$ cat src/rtl/mips_pkg.sv
// Shared types and constants for the MIPS core datapath blocks.
package mips_pkg;

    typedef enum logic [1:0] {MD_MULT, MD_MULTU, MD_DIV, MD_DIVU} muldiv_op_e;
    typedef enum logic [1:0] {MD_IDLE, MD_CALC, MD_FIX} muldiv_state_e;

    localparam int MD_ITERS = 32;
    localparam int MD_CNT_W = $clog2(MD_ITERS);

    function automatic logic md_is_signed(input muldiv_op_e op);
        return (op == MD_MULT) || (op == MD_DIV);
    endfunction

    function automatic logic md_is_div(input muldiv_op_e op);
        return (op == MD_DIV) || (op == MD_DIVU);
    endfunction

endpackage

$ cat src/rtl/mips_muldiv_iter.sv
// 64-bit accumulator with one radix-2 shift-add (multiply) or restoring
// shift-subtract (divide) step per cycle on unsigned magnitudes.
module mips_muldiv_iter
    import mips_pkg::*;
#(
    parameter int WIDTH = 32
) (
    input  logic               Clk,
    input  logic               Reset,
    input  logic               i_load,
    input  logic               i_step,
    input  logic               i_is_div,
    input  logic [WIDTH-1:0]   i_a,
    input  logic [WIDTH-1:0]   i_b,
    output logic [2*WIDTH-1:0] o_acc
);

    logic [2*WIDTH-1:0] r_acc;
    logic [2*WIDTH-1:0] w_next;
    logic [WIDTH:0]     w_sum;
    logic [WIDTH:0]     w_rem;
    logic [WIDTH:0]     w_diff;

    // NOTE: every signal gets a default at the top of always_comb so no path leaves it unassigned (no latch).
    always_comb begin
        w_sum  = '0;
        w_rem  = '0;
        w_diff = '0;
        w_next = r_acc;
        if (i_is_div) begin
            // Partial remainder shifted left with the next dividend bit; borrow means "does not fit".
            w_rem  = r_acc[2*WIDTH-1:WIDTH-1];
            w_diff = w_rem - {1'b0, i_b};
            if (!w_diff[WIDTH])
                w_next = {w_diff[WIDTH-1:0], r_acc[WIDTH-2:0], 1'b1};
            else
                w_next = {w_rem[WIDTH-1:0], r_acc[WIDTH-2:0], 1'b0};
        end else begin
            w_sum  = {1'b0, r_acc[2*WIDTH-1:WIDTH]} +
                     (r_acc[0] ? {1'b0, i_b} : {(WIDTH+1){1'b0}});
            w_next = {w_sum, r_acc[WIDTH-1:1]};
        end
    end

    // NOTE: sequential state uses non-blocking assignments so every flop samples pre-edge values.
    always_ff @(posedge Clk or posedge Reset) begin
        if (Reset)
            r_acc <= '0;
        else if (i_load)
            r_acc <= {{WIDTH{1'b0}}, i_a};
        else if (i_step)
            r_acc <= w_next;
    end

    assign o_acc = r_acc;

endmodule

$ cat src/rtl/mips_muldiv_unit.sv
// Iterative MULT/MULTU/DIV/DIVU unit holding the architectural HI/LO registers.
// Operands are reduced to magnitudes on launch; signs are reapplied in FIX.
module mips_muldiv_unit
    import mips_pkg::*;
#(
    parameter int             WIDTH   = 32,
    parameter logic [WIDTH-1:0] DIV0_LO = 32'hFFFF_FFFF
) (
    input  logic             Clk,
    input  logic             Reset,
    input  logic             Start,
    input  logic [1:0]       Op,
    input  logic [WIDTH-1:0] OpA,
    input  logic [WIDTH-1:0] OpB,
    input  logic             MtHi,
    input  logic             MtLo,
    output logic [WIDTH-1:0] Hi,
    output logic [WIDTH-1:0] Lo,
    output logic             Busy,
    output logic             Done
);

    muldiv_state_e       r_state;
    logic [MD_CNT_W-1:0] r_cnt;
    logic                r_is_div;
    logic                r_neg_q;
    logic                r_neg_r;
    logic                r_div0;
    logic [WIDTH-1:0]    r_raw_a;
    logic [WIDTH-1:0]    r_b_mag;

    muldiv_op_e          w_op;
    logic                w_signed;
    logic                w_load;
    logic [WIDTH-1:0]    w_a_mag;
    logic [WIDTH-1:0]    w_b_mag;
    logic [2*WIDTH-1:0]  w_acc;
    logic [2*WIDTH-1:0]  w_prod;
    logic [WIDTH-1:0]    w_q;
    logic [WIDTH-1:0]    w_r;
    logic [WIDTH-1:0]    w_hi_fix;
    logic [WIDTH-1:0]    w_lo_fix;

    assign w_op     = muldiv_op_e'(Op);
    assign w_signed = md_is_signed(w_op);
    assign w_load   = (r_state == MD_IDLE) && Start;
    // Unsigned magnitude: 0x8000_0000 negates to itself, which reads correctly as 2^31.
    assign w_a_mag  = (w_signed && OpA[WIDTH-1]) ? -OpA : OpA;
    assign w_b_mag  = (w_signed && OpB[WIDTH-1]) ? -OpB : OpB;

    mips_muldiv_iter #(.WIDTH(WIDTH)) u_iter (
        .Clk      (Clk),
        .Reset    (Reset),
        .i_load   (w_load),
        .i_step   (r_state == MD_CALC),
        .i_is_div (w_load ? md_is_div(w_op) : r_is_div),
        .i_a      (w_a_mag),
        .i_b      (r_b_mag),
        .o_acc    (w_acc)
    );

    always_comb begin
        w_prod   = r_neg_q ? -w_acc : w_acc;
        w_q      = r_neg_q ? -w_acc[WIDTH-1:0] : w_acc[WIDTH-1:0];
        w_r      = r_neg_r ? -w_acc[2*WIDTH-1:WIDTH] : w_acc[2*WIDTH-1:WIDTH];
        w_hi_fix = w_prod[2*WIDTH-1:WIDTH];
        w_lo_fix = w_prod[WIDTH-1:0];
        if (r_is_div) begin
            w_hi_fix = r_div0 ? r_raw_a : w_r;
            w_lo_fix = r_div0 ? DIV0_LO : w_q;
        end
    end

    always_ff @(posedge Clk or posedge Reset) begin
        if (Reset) begin
            r_state  <= MD_IDLE;
            r_cnt    <= '0;
            r_is_div <= 1'b0;
            r_neg_q  <= 1'b0;
            r_neg_r  <= 1'b0;
            r_div0   <= 1'b0;
            r_raw_a  <= '0;
            r_b_mag  <= '0;
            Hi       <= '0;
            Lo       <= '0;
            Busy     <= 1'b0;
            Done     <= 1'b0;
        end else begin
            Done <= 1'b0;
            case (r_state)
                MD_IDLE: begin
                    // MT writes land even when Start launches in the same cycle; FIX overwrites later.
                    if (MtHi) Hi <= OpA;
                    if (MtLo) Lo <= OpA;
                    if (Start) begin
                        r_state  <= MD_CALC;
                        r_cnt    <= MD_CNT_W'(MD_ITERS - 1);
                        r_is_div <= md_is_div(w_op);
                        r_neg_q  <= w_signed && (OpA[WIDTH-1] ^ OpB[WIDTH-1]);
                        r_neg_r  <= w_signed && md_is_div(w_op) && OpA[WIDTH-1];
                        r_div0   <= md_is_div(w_op) && (OpB == '0);
                        r_raw_a  <= OpA;
                        r_b_mag  <= w_b_mag;
                        Busy     <= 1'b1;
                    end
                end
                MD_CALC: begin
                    r_cnt <= r_cnt - 1'b1;
                    if (r_cnt == '0)
                        r_state <= MD_FIX;
                end
                MD_FIX: begin
                    Hi      <= w_hi_fix;
                    Lo      <= w_lo_fix;
                    Busy    <= 1'b0;
                    Done    <= 1'b1;
                    r_state <= MD_IDLE;
                end
                default: r_state <= MD_IDLE;
            endcase
        end
    end

endmodule

$ cat config.mk
export PLATFORM = asap7
export DESIGN_NAME = mips_muldiv_unit
export DESIGN_NICKNAME = d
export VERILOG_FILES = /design/src/rtl/mips_pkg.sv /design/src/rtl/mips_muldiv_iter.sv /design/src/rtl/mips_muldiv_unit.sv
export SDC_FILE = /design/constraint.sdc
export NUM_CORES = 1
export LEC_CHECK = 0
export BUFFER_PORTS_ARGS = -buffer_cell BUFx2_ASAP7_75t_R
export CORE_ASPECT_RATIO = 0.5
export CORE_MARGIN = 1.2
export CORE_UTILIZATION = 35
export CORNER = BC
export CTS_CLUSTER_SIZE = 10
export DETAILED_ROUTE_END_ITERATION = 7
export GPL_ROUTABILITY_DRIVEN = 1
export HOLD_SLACK_MARGIN = 6.0
export PLACE_DENSITY_LB_ADDON = 0.2
export SYNTH_ARGS = -nofsm -noshare
export SYNTH_HDL_FRONTEND = slang
export SYNTH_HIERARCHICAL = 1
export SYNTH_MINIMUM_KEEP_SIZE = 0
export SYNTH_SLANG_ARGS = --single-unit
export TNS_END_PERCENT = 100
$ cat constraint.sdc
# times in ps, capacitances in fF
create_clock -name Clk -period 1315 [get_ports Clk]
set_input_delay 394.5 -clock Clk [delete_from_list [all_inputs] [get_ports Clk]]
set_output_delay 394.5 -clock Clk [all_outputs]
set_load 2 [all_outputs]
== After elaboration in Yosys (flattened, before gate mapping) ==
Cells that the tools add are included.
Storage, ports and cells
  bits in writable memories: 0
  ROM bits: 0
  output and inout bits: 66
  input bits: 71
  memories kept: 0
  latch bits: 0
  flip-flop bits (word level): 205
  word-level logic and storage cells: 79
Operators by class
  order comparisons: 0
  multiply operators: 0
  equal/unequal tests: 8
  multiplexer cells: 27
  add/subtract/negate cells: 8
  bitwise logic cells: 1
  reduce and logical (&&, ||, !) cells: 22
  shifts and indexed selects: 0
  div/mod/pow operators: 0
Operators by type and width (count)
  $mux W32: 11
  $mux W64: 5
  $neg A32 Y32: 4
  $pmux W32 S2: 2
  $neg A64 Y64: 1
  $add A32 B33 Y33: 1
  $sub A33 B32 Y33: 1
  $logic_not A32 Y1: 1
  $reduce_and A2 Y1: 6
  $pmux W5 S2: 1
  $ne A2 B2 Y1 const B: 4
  $logic_and A1 B1 Y1: 7
  $eq A2 B2 Y1 const B: 3
  $reduce_bool A2 Y1: 3
  $logic_not A5 Y1: 1
  $mux W5: 1
  $sub A5 B1 Y5 const B: 1
  $logic_not A2 Y1: 2
  $mux W2: 2
  $pmux W2 S2: 1
  $mux W1: 3
  $eq A2 B1 Y1 const B: 1
  $logic_or A1 B1 Y1: 2
  $pmux W1 S2: 1
  $xor A1 B1 Y1: 1

== Logic depth before layout (Yosys ltp) ==
Gate-level depths: netlist of the first run.
  word-level depth: 6
  mapped depth: 19
  gate-level depth less buffers: 14

== Hierarchy ==
Netlist of the first run, hierarchy kept.
By module, submodules not included
  mips_muldiv_unit: seq. area each 53.450 um^2, cells each 1330, instances 1, area each 173.998 um^2
  mips_muldiv_iter: seq. area each 24.261 um^2, cells each 1252, instances 1, area each 149.999 um^2

== Worst setup path after synthesis of the first run ==
Ideal clock, no wire load.
  path type: input -> register
  start: input port Start
  end: register u_iter.r_acc[50], in the netlist u_iter/o_acc[50]
  path slack: 662.8 ps
  library setup time: 5.9 ps
  path buffers: 4
  stages on the path: 12
  data arrival time: 646.2 ps
  required time: 1309.1 ps
  path through: AND2x2 -> NAND2x1 -> INVx1 -> BUFx2 -> BUFx2 -> OA21x2 -> BUFx2 -> INVx1 -> BUFx2 -> OR5x1 -> OA211x2 -> OA211x2
On the way
  longest elaborated chain between the ends: 5
  elaborated cells between the ends (all ways): 6
  those cells by class: mux: 4; reduce/logical: 2
RTL lines
  from (decl): line mips_muldiv_unit.sv:11  | input logic Start,
  $logic_and A1 B1 Y1 *: line mips_muldiv_unit.sv:46  | assign w_load = (r_state == MD_IDLE) && Start;
  net w_load: line mips_muldiv_unit.sv:34  | logic w_load;
  $mux W1: line mips_muldiv_unit.sv:56  | .i_is_div (w_load ? md_is_div(w_op) : r_is_div),
  $mux W64: line mips_muldiv_iter.sv:30  | if (i_is_div) begin
  $mux W64: line mips_muldiv_iter.sv:51  | else if (i_step)
  $mux W64: line mips_muldiv_iter.sv:49  | else if (i_load)
  to (signal assigned): line mips_muldiv_iter.sv:50  | r_acc <= {{WIDTH{1'b0}}, i_a};
  to (signal assigned): line mips_muldiv_iter.sv:52  | r_acc <= w_next;
  to (decl): line mips_muldiv_iter.sv:18  | logic [2*WIDTH-1:0] r_acc;
The timed path passes the listed nets; every way through them passes the cells marked *. The select of a mux whose other input is x is not followed.
A chain may end at the register's enable or synchronous reset.

== Worst setup path in the final report of the first run ==
  start: input port Start
  end: register u_iter.r_acc[15], in the netlist u_iter/o_acc[15]
On the way
  longest elaborated chain between the ends: 5
  elaborated cells between the ends (all ways): 6
  those cells by class: mux: 4; reduce/logical: 2
RTL lines (line)
  $logic_and A1 B1 Y1 *: mips_muldiv_unit.sv:46
  $mux W1: mips_muldiv_unit.sv:56
  $mux W64: mips_muldiv_iter.sv:30
  $mux W64: mips_muldiv_iter.sv:51
  $mux W64: mips_muldiv_iter.sv:49
Every way passes the cells marked *; elsewhere a longest branch is shown, timed or not. The select of a mux whose other input is x is not followed.

==> results of run 1 <==
-- registers in the layout, summed over array words and instances (netlist names) --
signal / count
r_raw_a: 32
r_state: 2
r_neg_r: 1
r_cnt: 5
u_iter/o_acc: 64
r_div0: 1
Lo: 32
Busy: 1
r_is_div: 1
Done: 1
Hi: 32
r_b_mag: 32
r_neg_q: 1
-- power breakdown --
group / internal (mW) / total (mW) / switching (mW)
Combinational: 1.31 / 2.47 / 1.16
Clock: 0.244 / 0.350 / 0.106
Sequential: 0.424 / 0.556 / 0.132
-- logic make-up after synthesis --
| logic type | Yosys count |
|---|---|
| buf+inv | 447 |
| other cells | 2 |
| fa+ha+maj | 37 |
| xor+xnor | 264 |
| flops | 205 |
| compound gates | 808 |
| simple gates | 819 |
-- worst paths after layout --
kind	slack, ps	cells after the start	startpoint	to
setup / recovery	578	9	Start	u_iter/o_acc[15]$_DFFE_PP0P_
max in group asynchronous	762	4	Reset	r_b_mag[9]$_DFFE_PP0P_
hold reg to reg	39	1	Lo[9]$_DFFE_PP0P_	Lo[9]$_DFFE_PP0P_
setup reg to reg	819	12	r_b_mag[1]$_DFFE_PP0P_	u_iter/o_acc[50]$_DFFE_PP0P_
hold / removal	39	1	Lo[9]$_DFFE_PP0P_	Lo[9]$_DFFE_PP0P_
min in group asynchronous	339	2	Reset	Lo[24]$_DFFE_PP0P_
-- per-layer routing --
layer / part of all wire [%] / track usage (%)
M5: 2.8 / 1.72
M4: 9.6 / 2.43
M7: 0 / 0
M2: 40 / 26.3
M6: 0 / 0
M3: 48 / 21.9
-- worst register-to-register path, delay by kind of cell, from the launching register on --
| kind | cells | stage delay [ps] |
|---|---|---|
| AO/OA/AOI/OAI | 5 | 214 |
| adder cells (fa/ha/maj) | 3 | 75 |
| buffers and inverters | 2 | 45 |
| flip-flops | 1 | 38 |
| AND/OR/NAND/NOR | 2 | 115 |
-- cell usage in the layout (no fill, tap or decap), drive strengths merged, types with 2 or more instances in the layout --
cell | netlist | routed
OR2 | 99 | 99
OAI22 | 10 | 10
TIEHI | 2 | 205
NOR3 | 11 | 11
OA31 | 16 | 16
OR3 | 105 | 105
AOI211 | 18 | 18
AO31 | 7 | 7
NOR2 | 101 | 101
AND2 | 140 | 140
AO222 | 11 | 11
AO33 | 2 | 2
AOI21 | 27 | 27
OA211 | 114 | 114
OA221 | 3 | 3
AND3 | 67 | 67
XOR2 | 95 | 95
OA222 | 11 | 11
OAI21 | 52 | 52
OA21 | 218 | 218
FA | 2 | 2
AOI22 | 15 | 15
MAJ | 35 | 35
OR4 | 86 | 86
NAND2 | 157 | 157
INV | 248 | 249
AOI221 | 5 | 5
AO221 | 67 | 67
AO22 | 19 | 19
DFFASRHQN | 205 | 205
XNOR2 | 169 | 169
OA22 | 17 | 17
AO32 | 41 | 41
AND4 | 24 | 24
AO211 | 10 | 10
AO21 | 145 | 145
OR5 | 26 | 26
BUF | 199 | 176
NAND3 | 2 | 2
-- cell type report --
class	instances	area share [%]
Clock buffer	25	3.06
Clock inverter	1	0.0253
Inverter	248	3.17
Multi-Input combinational cell	1928	63.7
Sequential cell	205	22.5
Tap cell	198	1.67
Tie cell	205	2.59
Timing Repair Buffer	151	3.35
-- stage by stage --
stage / util, % / hold slack [ps] / worst slack (ps)
4_1_cts: 37.7 / 39.3 / 605
3_3_place_gp: 36.5 / 38.9 / 542
2_1_floorplan: - / 37.2 / 657
6_report: 37.7 / 38.8 / 578
5_1_grt: 37.7 / 39.9 / 580
3_5_place_dp: 36.5 / 39.0 / 541
==> impl_metrics.ini, run 1 <==
[cts]
cts_tree = built
cts_sinks = 205
clk_pin_slew_ps = 9
clk_path_buf_depth = 3
ctsResizeCount = 0
insertion_delay_ps = 67
cts-root-buf = BUFx16f
post-cts-setup-buffers = 0
cts_hold_buffers = 0
h-tree-depth = 1
numCtsBuffers = 24

[yosys]
synth_seq_area_share_pct = 24.0
yosysMostFrequentCell = INVx1
synth_seq_cells = 205
synth_cells = 2582
synthTopCellsByCount = INVx1 (247), OA21x2 (218), DFFASRHQNx1 (205), BUFx2 (171), XNOR2x2 (164)
yosys.area.top_type = DFFASRHQNx1
synth-async-reset-ratio_pct = 100
synth_compound_area_share_pct = 30.0
synth_area_um2 = 324
ys.warnings.count = 33
syn_area_per_cell_um2 = 0.125
synth_cell_types = 55
yosys-top-cells-area = DFFASRHQNx1 (24%), XNOR2x2 (8.1%), OA21x2 (6.9%), XOR2x2 (4.7%), NAND2x1 (4.2%)
yosys_most_used_dff = DFFASRHQNx1
yosys.area_share.adder_pct = 1.54
synthXorXnorAreaFrac_pct = 13.1
synth_comb_area_leader = compound AO/OA/AOI/OAI gates
synthSimpleGateAreaFrac_pct = 23.3
yosysTopAreaCellShare_pct = 24.0

[grt]
grt_pass1_wl_um = 14400
grt_use_total_pct = 10.8
grt_max_degree = 125
gr-total-overflow = 0
grt_pass1_vias = 22341

[setup_path]
cp_top_family = buffers and inverters
crit_type = in -> reg
worstPathBufferInverterCount = 3
max_stage_delay_ps = 53
crit_path_end_kind = flop
crit_slowest_cell = BUFx3
worstPathRequired_ps = 1370
crit_arrival_ps = 792
startpoint_type = input pin
cp_max_fo = 52
crit_path_cell_trace = BUFx2, AND2x2, NAND2x2, OR2x2, OA21x2, INVx2, BUFx3, OA211x2, AO221x1

[timing]
clock_skew_ps = 9.15
worst_slew_pin_slew_ps = 280
min_period_ps = 737
hold_viol = 0
drv_slew = 0
rsz0062_at_grt = no
fin_crit_sh_pct = 56.1
fmax_mhz = 1360
timing.slew.headroom_pct = 12.5
finalSetupViolCount = 0
fin_setup_tns_ps = 0

[placed_design]
dp_hpwl_um = 7450
placedCellCount = 2934
dpl_cell_area_um2 = 335
gp_congestion = 0.621
io_buffer_count = 136

[final_layout]
regArea_um2 = 77.7
fin_area_um2 = 346
fin_cells = 2961
multi_input_area_um2 = 220
n_fill_cell = 4588
layout-drive-gt1-share_pct = 41.2
antenna_cells = 0
synthToLayoutAreaGrowth_pct = 6.72
nNetsFinal = 2836

[die]
die_w_um = 45.4
die_h_um = 23.9
die_area_um2 = 1090
rows = 79
core_area_um2 = 917
start_util_pct = 35.3
pin_count = 137

[worst_hold_path]
hold_class = reg -> reg

[pwr]
power_mw = 3.38
pwr_density_cell_nw_per_um2 = 9770
ir_worst_vdd_uv = 2920
p_leak_nw = 208

[flow_run]
cap_viol_max_count = 0

[detailed_routing]
via_per_inst = 8.99
first_pass_iters = 5
dr_wl_m3_um = 4830
remaining_drc_errors = 0
wl_m4_um = 974
drt_iter0_markers = 737
post_drt_wl_per_cell_um = 3.42
wl_m2_um = 4050
vias = 26618
antenna_left = 0
wirelength_um = 10100

[status]
outcome = complete, no violations
(Power assumes the default switching activity.)
==> run 2: changes to the inputs <==
==> constraint.sdc (replaced) <==
# times in ps, capacitances in fF
create_clock -name Clk -period 626 [get_ports Clk]
set_input_delay 187.8 -clock Clk [delete_from_list [all_inputs] [get_ports Clk]]
set_output_delay 187.8 -clock Clk [all_outputs]
set_load 2 [all_outputs]
==> impl_metrics.ini, run 2 (synthesis gave the netlist of run 1 again) <==
[timing]
min_period_ps = 488
clock_skew_ps = 7.47
rsz0062_at_grt = no
hold_viol = 0
layout_setup_ws_ps = 138
fin_setup_tns_ps = 0
drv_slew = 0
timing.slew.headroom_pct = 34.9
finalSetupViolCount = 0
worst_slew_pin_slew_ps = 208
fmax_mhz = 2050
fin_crit_sh_pct = 78.0

[die]
start_util_pct = 35.3
die_h_um = 23.9
rows = 79
pin_count = 137
die_area_um2 = 1090
die_w_um = 45.4
core_area_um2 = 917

[final_layout]
regArea_um2 = 77.7
final_common_cell = INVx1
multi_input_area_um2 = 220
synthToLayoutAreaGrowth_pct = 7.22
largest_register_ff_count = 64
nNetsFinal = 2848
n_fill_cell = 4524
layout-drive-gt1-share_pct = 41.4
final_cell_mix = INVx1 (242), OA21x2 (218), DFFASRHQNx1 (205), TIEHIx1 (205), XNOR2x2 (164)
antenna_cells = 0
utilization_pct = 37.9

[setup_path]
r2r_start = u_iter/o_acc[0]$_DFFE_PP0P_
worstPathBufferInverterCount = 3
startpoint = u_iter/o_acc[0]$_DFFE_PP0P_
crit_cells = 9
crit_type = reg -> reg
cp_max_fo = 84
max_stage_delay_ps = 85
ff2ff_path_depth = 9
crit_path_end_kind = flop
crit_slowest_cell = OR4x1
crit_path_cell_trace = INVx2, BUFx6f, BUFx16f, OR4x1, OR3x1, OR3x1, OA31x2, XOR2x2, AO221x1
cp_top_family = simple AND/OR/NAND/NOR gates
worstPathRequired_ps = 671
crit_top_cell = OR3x1
crit_arrival_ps = 534
startpoint_type = flop

[worst_hold_path]
hold_start = Lo[1]$_DFFE_PP0P_
hold_class = reg -> reg
hold_depth = 1

[placed_design]
io_buffer_count = 136
gp_congestion = 0.614
place_ws_ps = 147
dp_hpwl_um = 7580

[detailed_routing]
vias = 26801
remaining_drc_errors = 0
wl_m4_um = 935
via_per_inst = 9.01
dr_wl_m3_um = 4910
antenna_left = 0
wirelength_um = 10300
post_drt_wl_per_cell_um = 3.45
first_pass_iters = 7
wl_m2_um = 4060
drt_iter0_markers = 756

[flow_run]
cap_viol_max_count = 0

[grt]
grt_pass1_wl_um = 14500
gr-total-overflow = 0
grt_pass1_vias = 22604
grt_use_total_pct = 10.9
grt_max_degree = 125

[pwr]
power.share.switching_pct = 41.5
p_seq_share_pct = 16.5
p_leak_nw = 210
pwr-share-clk_pct = 10.3
p_int_mw = 4.16
pwr_density_cell_nw_per_um2 = 20500
combPwrFrac_pct = 73.2
ir_worst_vdd_uv = 5550
p_sw_mw = 2.95

[cts]
post-cts-setup-buffers = 0
cts_hold_buffers = 0
cts-root-buf = BUFx16f
numCtsBuffers = 24
cts_sinks = 205
clk_pin_slew_ps = 10
insertion_delay_ps = 65
h-tree-depth = 1
clk_path_buf_depth = 3
cts_tree = built
ctsResizeCount = 0

[status]
outcome = complete, no violations
run 2: changes by cell type in the layout (fill, tap and decap cells not counted):
cell,delta
BUFx6f,+2
BUFx3,+8
BUFx16f,+2
run 2: final timing paths:
check	to	slack, ps
max in group asynchronous	u_iter/o_acc[4]$_DFFE_PP0P_	386
hold reg to reg	Lo[1]$_DFFE_PP0P_	39
setup / recovery	Hi[20]$_DFFE_PP0P_	138
setup reg to reg	Hi[20]$_DFFE_PP0P_	138
min in group asynchronous	Lo[26]$_DFFE_PP0P_	136
hold / removal	Lo[1]$_DFFE_PP0P_	39
run 2: power by group through the flow:
stage          clock network [mW]  registers, mW  logic [mW]
6_report                    0.736           1.17        5.20
4_1_cts                     0.740           1.17        5.16
3_5_place_dp                    0           1.18        5.16
3_3_place_gp                    0           1.18        5.14
2_1_floorplan                   0           1.04        4.71
5_1_grt                     0.757           1.19        5.38
run 2: routing by layer:
layer / part of all wire (%) / track usage, % / up-vias
M7: 0.17 / 0.162 / -
M6: 0.0097 / 0 / 4
M5: 3.3 / 2.20 / 6
M4: 9.1 / 2.25 / 229
M3: 48 / 22.2 / 1713
M2: 40 / 26.3 / 15524
M1: - / - / 9325
run 2: cell type report:
type                    count  area share [%]
flip-flops and latches    205            22.4
clock buffers              25            3.05
clock inverters             1          0.0252
inverters                 248            3.16
repair buffers            163            3.80
well taps                 198            1.66
multi-input cells        1928            63.4
tie cells                 205            2.58
run 2: stage by stage:
stage          cells  hold WS (ps)  cell area, µm²  total power, mW
6_report        2973          38.8             347             7.11
5_1_grt         2973          40.2             347             7.33
4_1_cts         2970          39.0             346             7.07
3_5_place_dp    2944          38.7             336             6.33
3_3_place_gp    2944          38.6             336             6.32
2_1_floorplan   2785          37.2             333             5.75
==> run 3: changes to the inputs <==
--- a/config.mk
+++ b/config.mk
@@ -5,6 +5,7 @@
 export SDC_FILE = /design/constraint.sdc
 export NUM_CORES = 1
 export LEC_CHECK = 0
+export ABC_AREA = 1
 export BUFFER_PORTS_ARGS = -buffer_cell BUFx2_ASAP7_75t_R
 export CORE_ASPECT_RATIO = 0.5
 export CORE_MARGIN = 1.2
==> constraint.sdc (replaced) <==
# times in ps, capacitances in fF
create_clock -name Clk -period 440 [get_ports Clk]
set_input_delay 132 -clock Clk [delete_from_list [all_inputs] [get_ports Clk]]
set_output_delay 132 -clock Clk [all_outputs]
set_load 2 [all_outputs]
==> impl_metrics.ini, run 3 <==
[status]
outcome = complete, no violations

[detailed_routing]
antenna_left = 0
remaining_drc_errors = 0
post_drt_wl_per_cell_um = 2.95
wirelength_um = 10300
via_per_inst = 7.83
vias = 27306
drt_iter0_markers = 475
first_pass_iters = 4

[final_layout]
n_fill_cell = 5116
final_common_cell = NOR2x1
synthToLayoutAreaGrowth_pct = 7.38
layout-drive-gt1-share_pct = 21.4
largest_register_ff_count = 64
antenna_cells = 0
final_cell_mix = NOR2x1 (410), INVx1 (401), NAND2x1 (398)
nNetsFinal = 3353

[grt]
gr-total-overflow = 0
grt_max_degree = 77
grt.m4_usage_pct = 2.27
grt_use_total_pct = 10.3
grt_use_m3_pct = 20.7
grt_pass1_wl_um = 14900
grt_pass1_vias = 24174
top_usage_layer = M2
grtUsagem2_pct = 25.5

[cts]
clk_path_buf_depth = 3
h-tree-depth = 1
clk_pin_slew_ps = 10
cts_hold_buffers = 0
numCtsBuffers = 24
cts-root-buf = BUFx16f
insertion_delay_ps = 68
post-cts-setup-buffers = 0
cts_sinks = 205
cts_tree = built
ctsResizeCount = 0

[yosys]
synthTopCellsByCount = NOR2x1 (411), INVx1 (405), NAND2x1 (398), AO21x1 (268), AOI21x1 (266)
synth_area_um2 = 352
synth_seq_area_share_pct = 22.1
yosys_most_used_dff = DFFASRHQNx1
syn_area_per_cell_um2 = 0.116
synth_seq_cells = 205
ys.warnings.count = 33
synth_cells = 3027
synth-async-reset-ratio_pct = 100
yosys-top-cells-area = DFFASRHQNx1 (22%), NOR2x1 (10%), NAND2x1 (9.9%), AOI21x1 (8.8%), OAI21x1 (8.6%)
yosysMostFrequentCell = NOR2x1
synth_cell_types = 49
yosysTopAreaCellShare_pct = 22.1
yosys.area.top_type = DFFASRHQNx1

[die]
pin_count = 137
die_h_um = 24.8
die_w_um = 47.3
start_util_pct = 35.5
core_area_um2 = 992
die_area_um2 = 1170
rows = 82

[setup_path]
crit_arrival_ps = 405
cp_max_fo = 23
crit_path_end_kind = flop
crit_type = reg -> reg
worstPathRequired_ps = 489
startpoint_type = flop

[timing]
timing.slew.headroom_pct = 7.11
fmax_mhz = 2810
hold_viol = 0
finalSetupViolCount = 0
min_period_ps = 356
rsz0062_at_grt = no
fin_setup_tns_ps = 0
clock_skew_ps = 6.99
layout_setup_ws_ps = 83.9
worst_slew_pin_slew_ps = 297
drv_slew = 0
fin_crit_sh_pct = 80.9

[pwr]
ir_worst_vdd_uv = 8980
p_leak_nw = 212
pwr_density_cell_nw_per_um2 = 27300

[worst_hold_path]
hold_class = reg -> reg

[flow_run]
cap_viol_max_count = 0

[placed_design]
dp_hpwl_um = 8170
gp_congestion = 0.618
io_buffer_count = 136
place_ws_ps = 78.1
run 3: final timing paths:
| kind | start | end | slack, ps | depth (start not counted) |
|---|---|---|---|---|
| worst max register to register | r_b_mag[0]$_DFFE_PP0P_ | u_iter/o_acc[61]$_DFFE_PP0P_ | 84 | 15 |
| worst min register to register | r_b_mag[2]$_DFFE_PP0P_ | r_b_mag[2]$_DFFE_PP0P_ | 38 | 1 |
| worst max-delay path | r_b_mag[0]$_DFFE_PP0P_ | u_iter/o_acc[61]$_DFFE_PP0P_ | 84 | 15 |
| max in group asynchronous | Reset | u_iter/o_acc[63]$_DFFE_PP0P_ | 216 | 3 |
| worst min-delay path | r_b_mag[2]$_DFFE_PP0P_ | r_b_mag[2]$_DFFE_PP0P_ | 38 | 1 |
| min in group asynchronous | Reset | r_b_mag[4]$_DFFE_PP0P_ | 85 | 2 |
run 3: cell type report:
type	instances	area (µm²)	share of cell area (%)
Clock buffer	24	10.1	2.68
Clock inverter	2	0.642	0.170
Inverter	433	19.5	5.16
Multi-Input combinational cell	2233	241	63.7
Sequential cell	205	77.7	20.5
Tap cell	206	6.01	1.59
Tie cell	205	8.97	2.37
Timing Repair Buffer	178	14.3	3.79
run 3: power by group:
part	switching (mW)	internal [mW]	total, mW
registers	0.363	1.19	1.55
clock network	0.336	0.711	1.05
logic	4.71	3.02	7.73
total	5.41	4.92	10.3
run 3: logic make-up after synthesis:
family | synth area share [%]
and+or+nand+nor | 29.8
xor gates and xnor gates | 8.35
AOI/OAI and AO/OA | 29.8
buffers and inverters | 9.57
other | 0.0248
DFF | 22.1
adders and majority gates | 0.414
run 3: worst max-delay path, stage by stage, from the launching register on:
cell,delay [ps]
DFFASRHQNx1,44
INVx1,22
NAND2x1,14
INVx1,12
FAx1,20
NAND2x1,21
AOI21x1,13
NAND2x1,12
AOI21x1,13
OAI21x1,23
NAND2x2,11
XOR2x2,52
BUFx3,38
AOI21x1,13
AOI21x1,12
OAI21x1,9
run 3: metal layers:
metal | wire (µm) | vias to the layer above
M2 | 4220 | 15568
M1 | - | 10009
M3 | 4890 | 1511
M7 | 0 | -
M4 | 916 | 218
M5 | 256 | 0
M6 | 0 | 0
run 3: through the flow:
stage | utilization [%] | hold slack, ps | instances | area [µm²] | total power, mW
finish | 38.1 | 38.4 | 3486 | 378 | 10.3
global route | 38.1 | 39.1 | 3486 | 378 | 10.7
CTS | 38.1 | 38.4 | 3486 | 378 | 10.3
detailed placement | 37.0 | 38.1 | 3460 | 368 | 9.25
global placement | 37.0 | 38.1 | 3460 | 368 | 9.22
floorplan | - | 36.9 | 3230 | 361 | 8.41
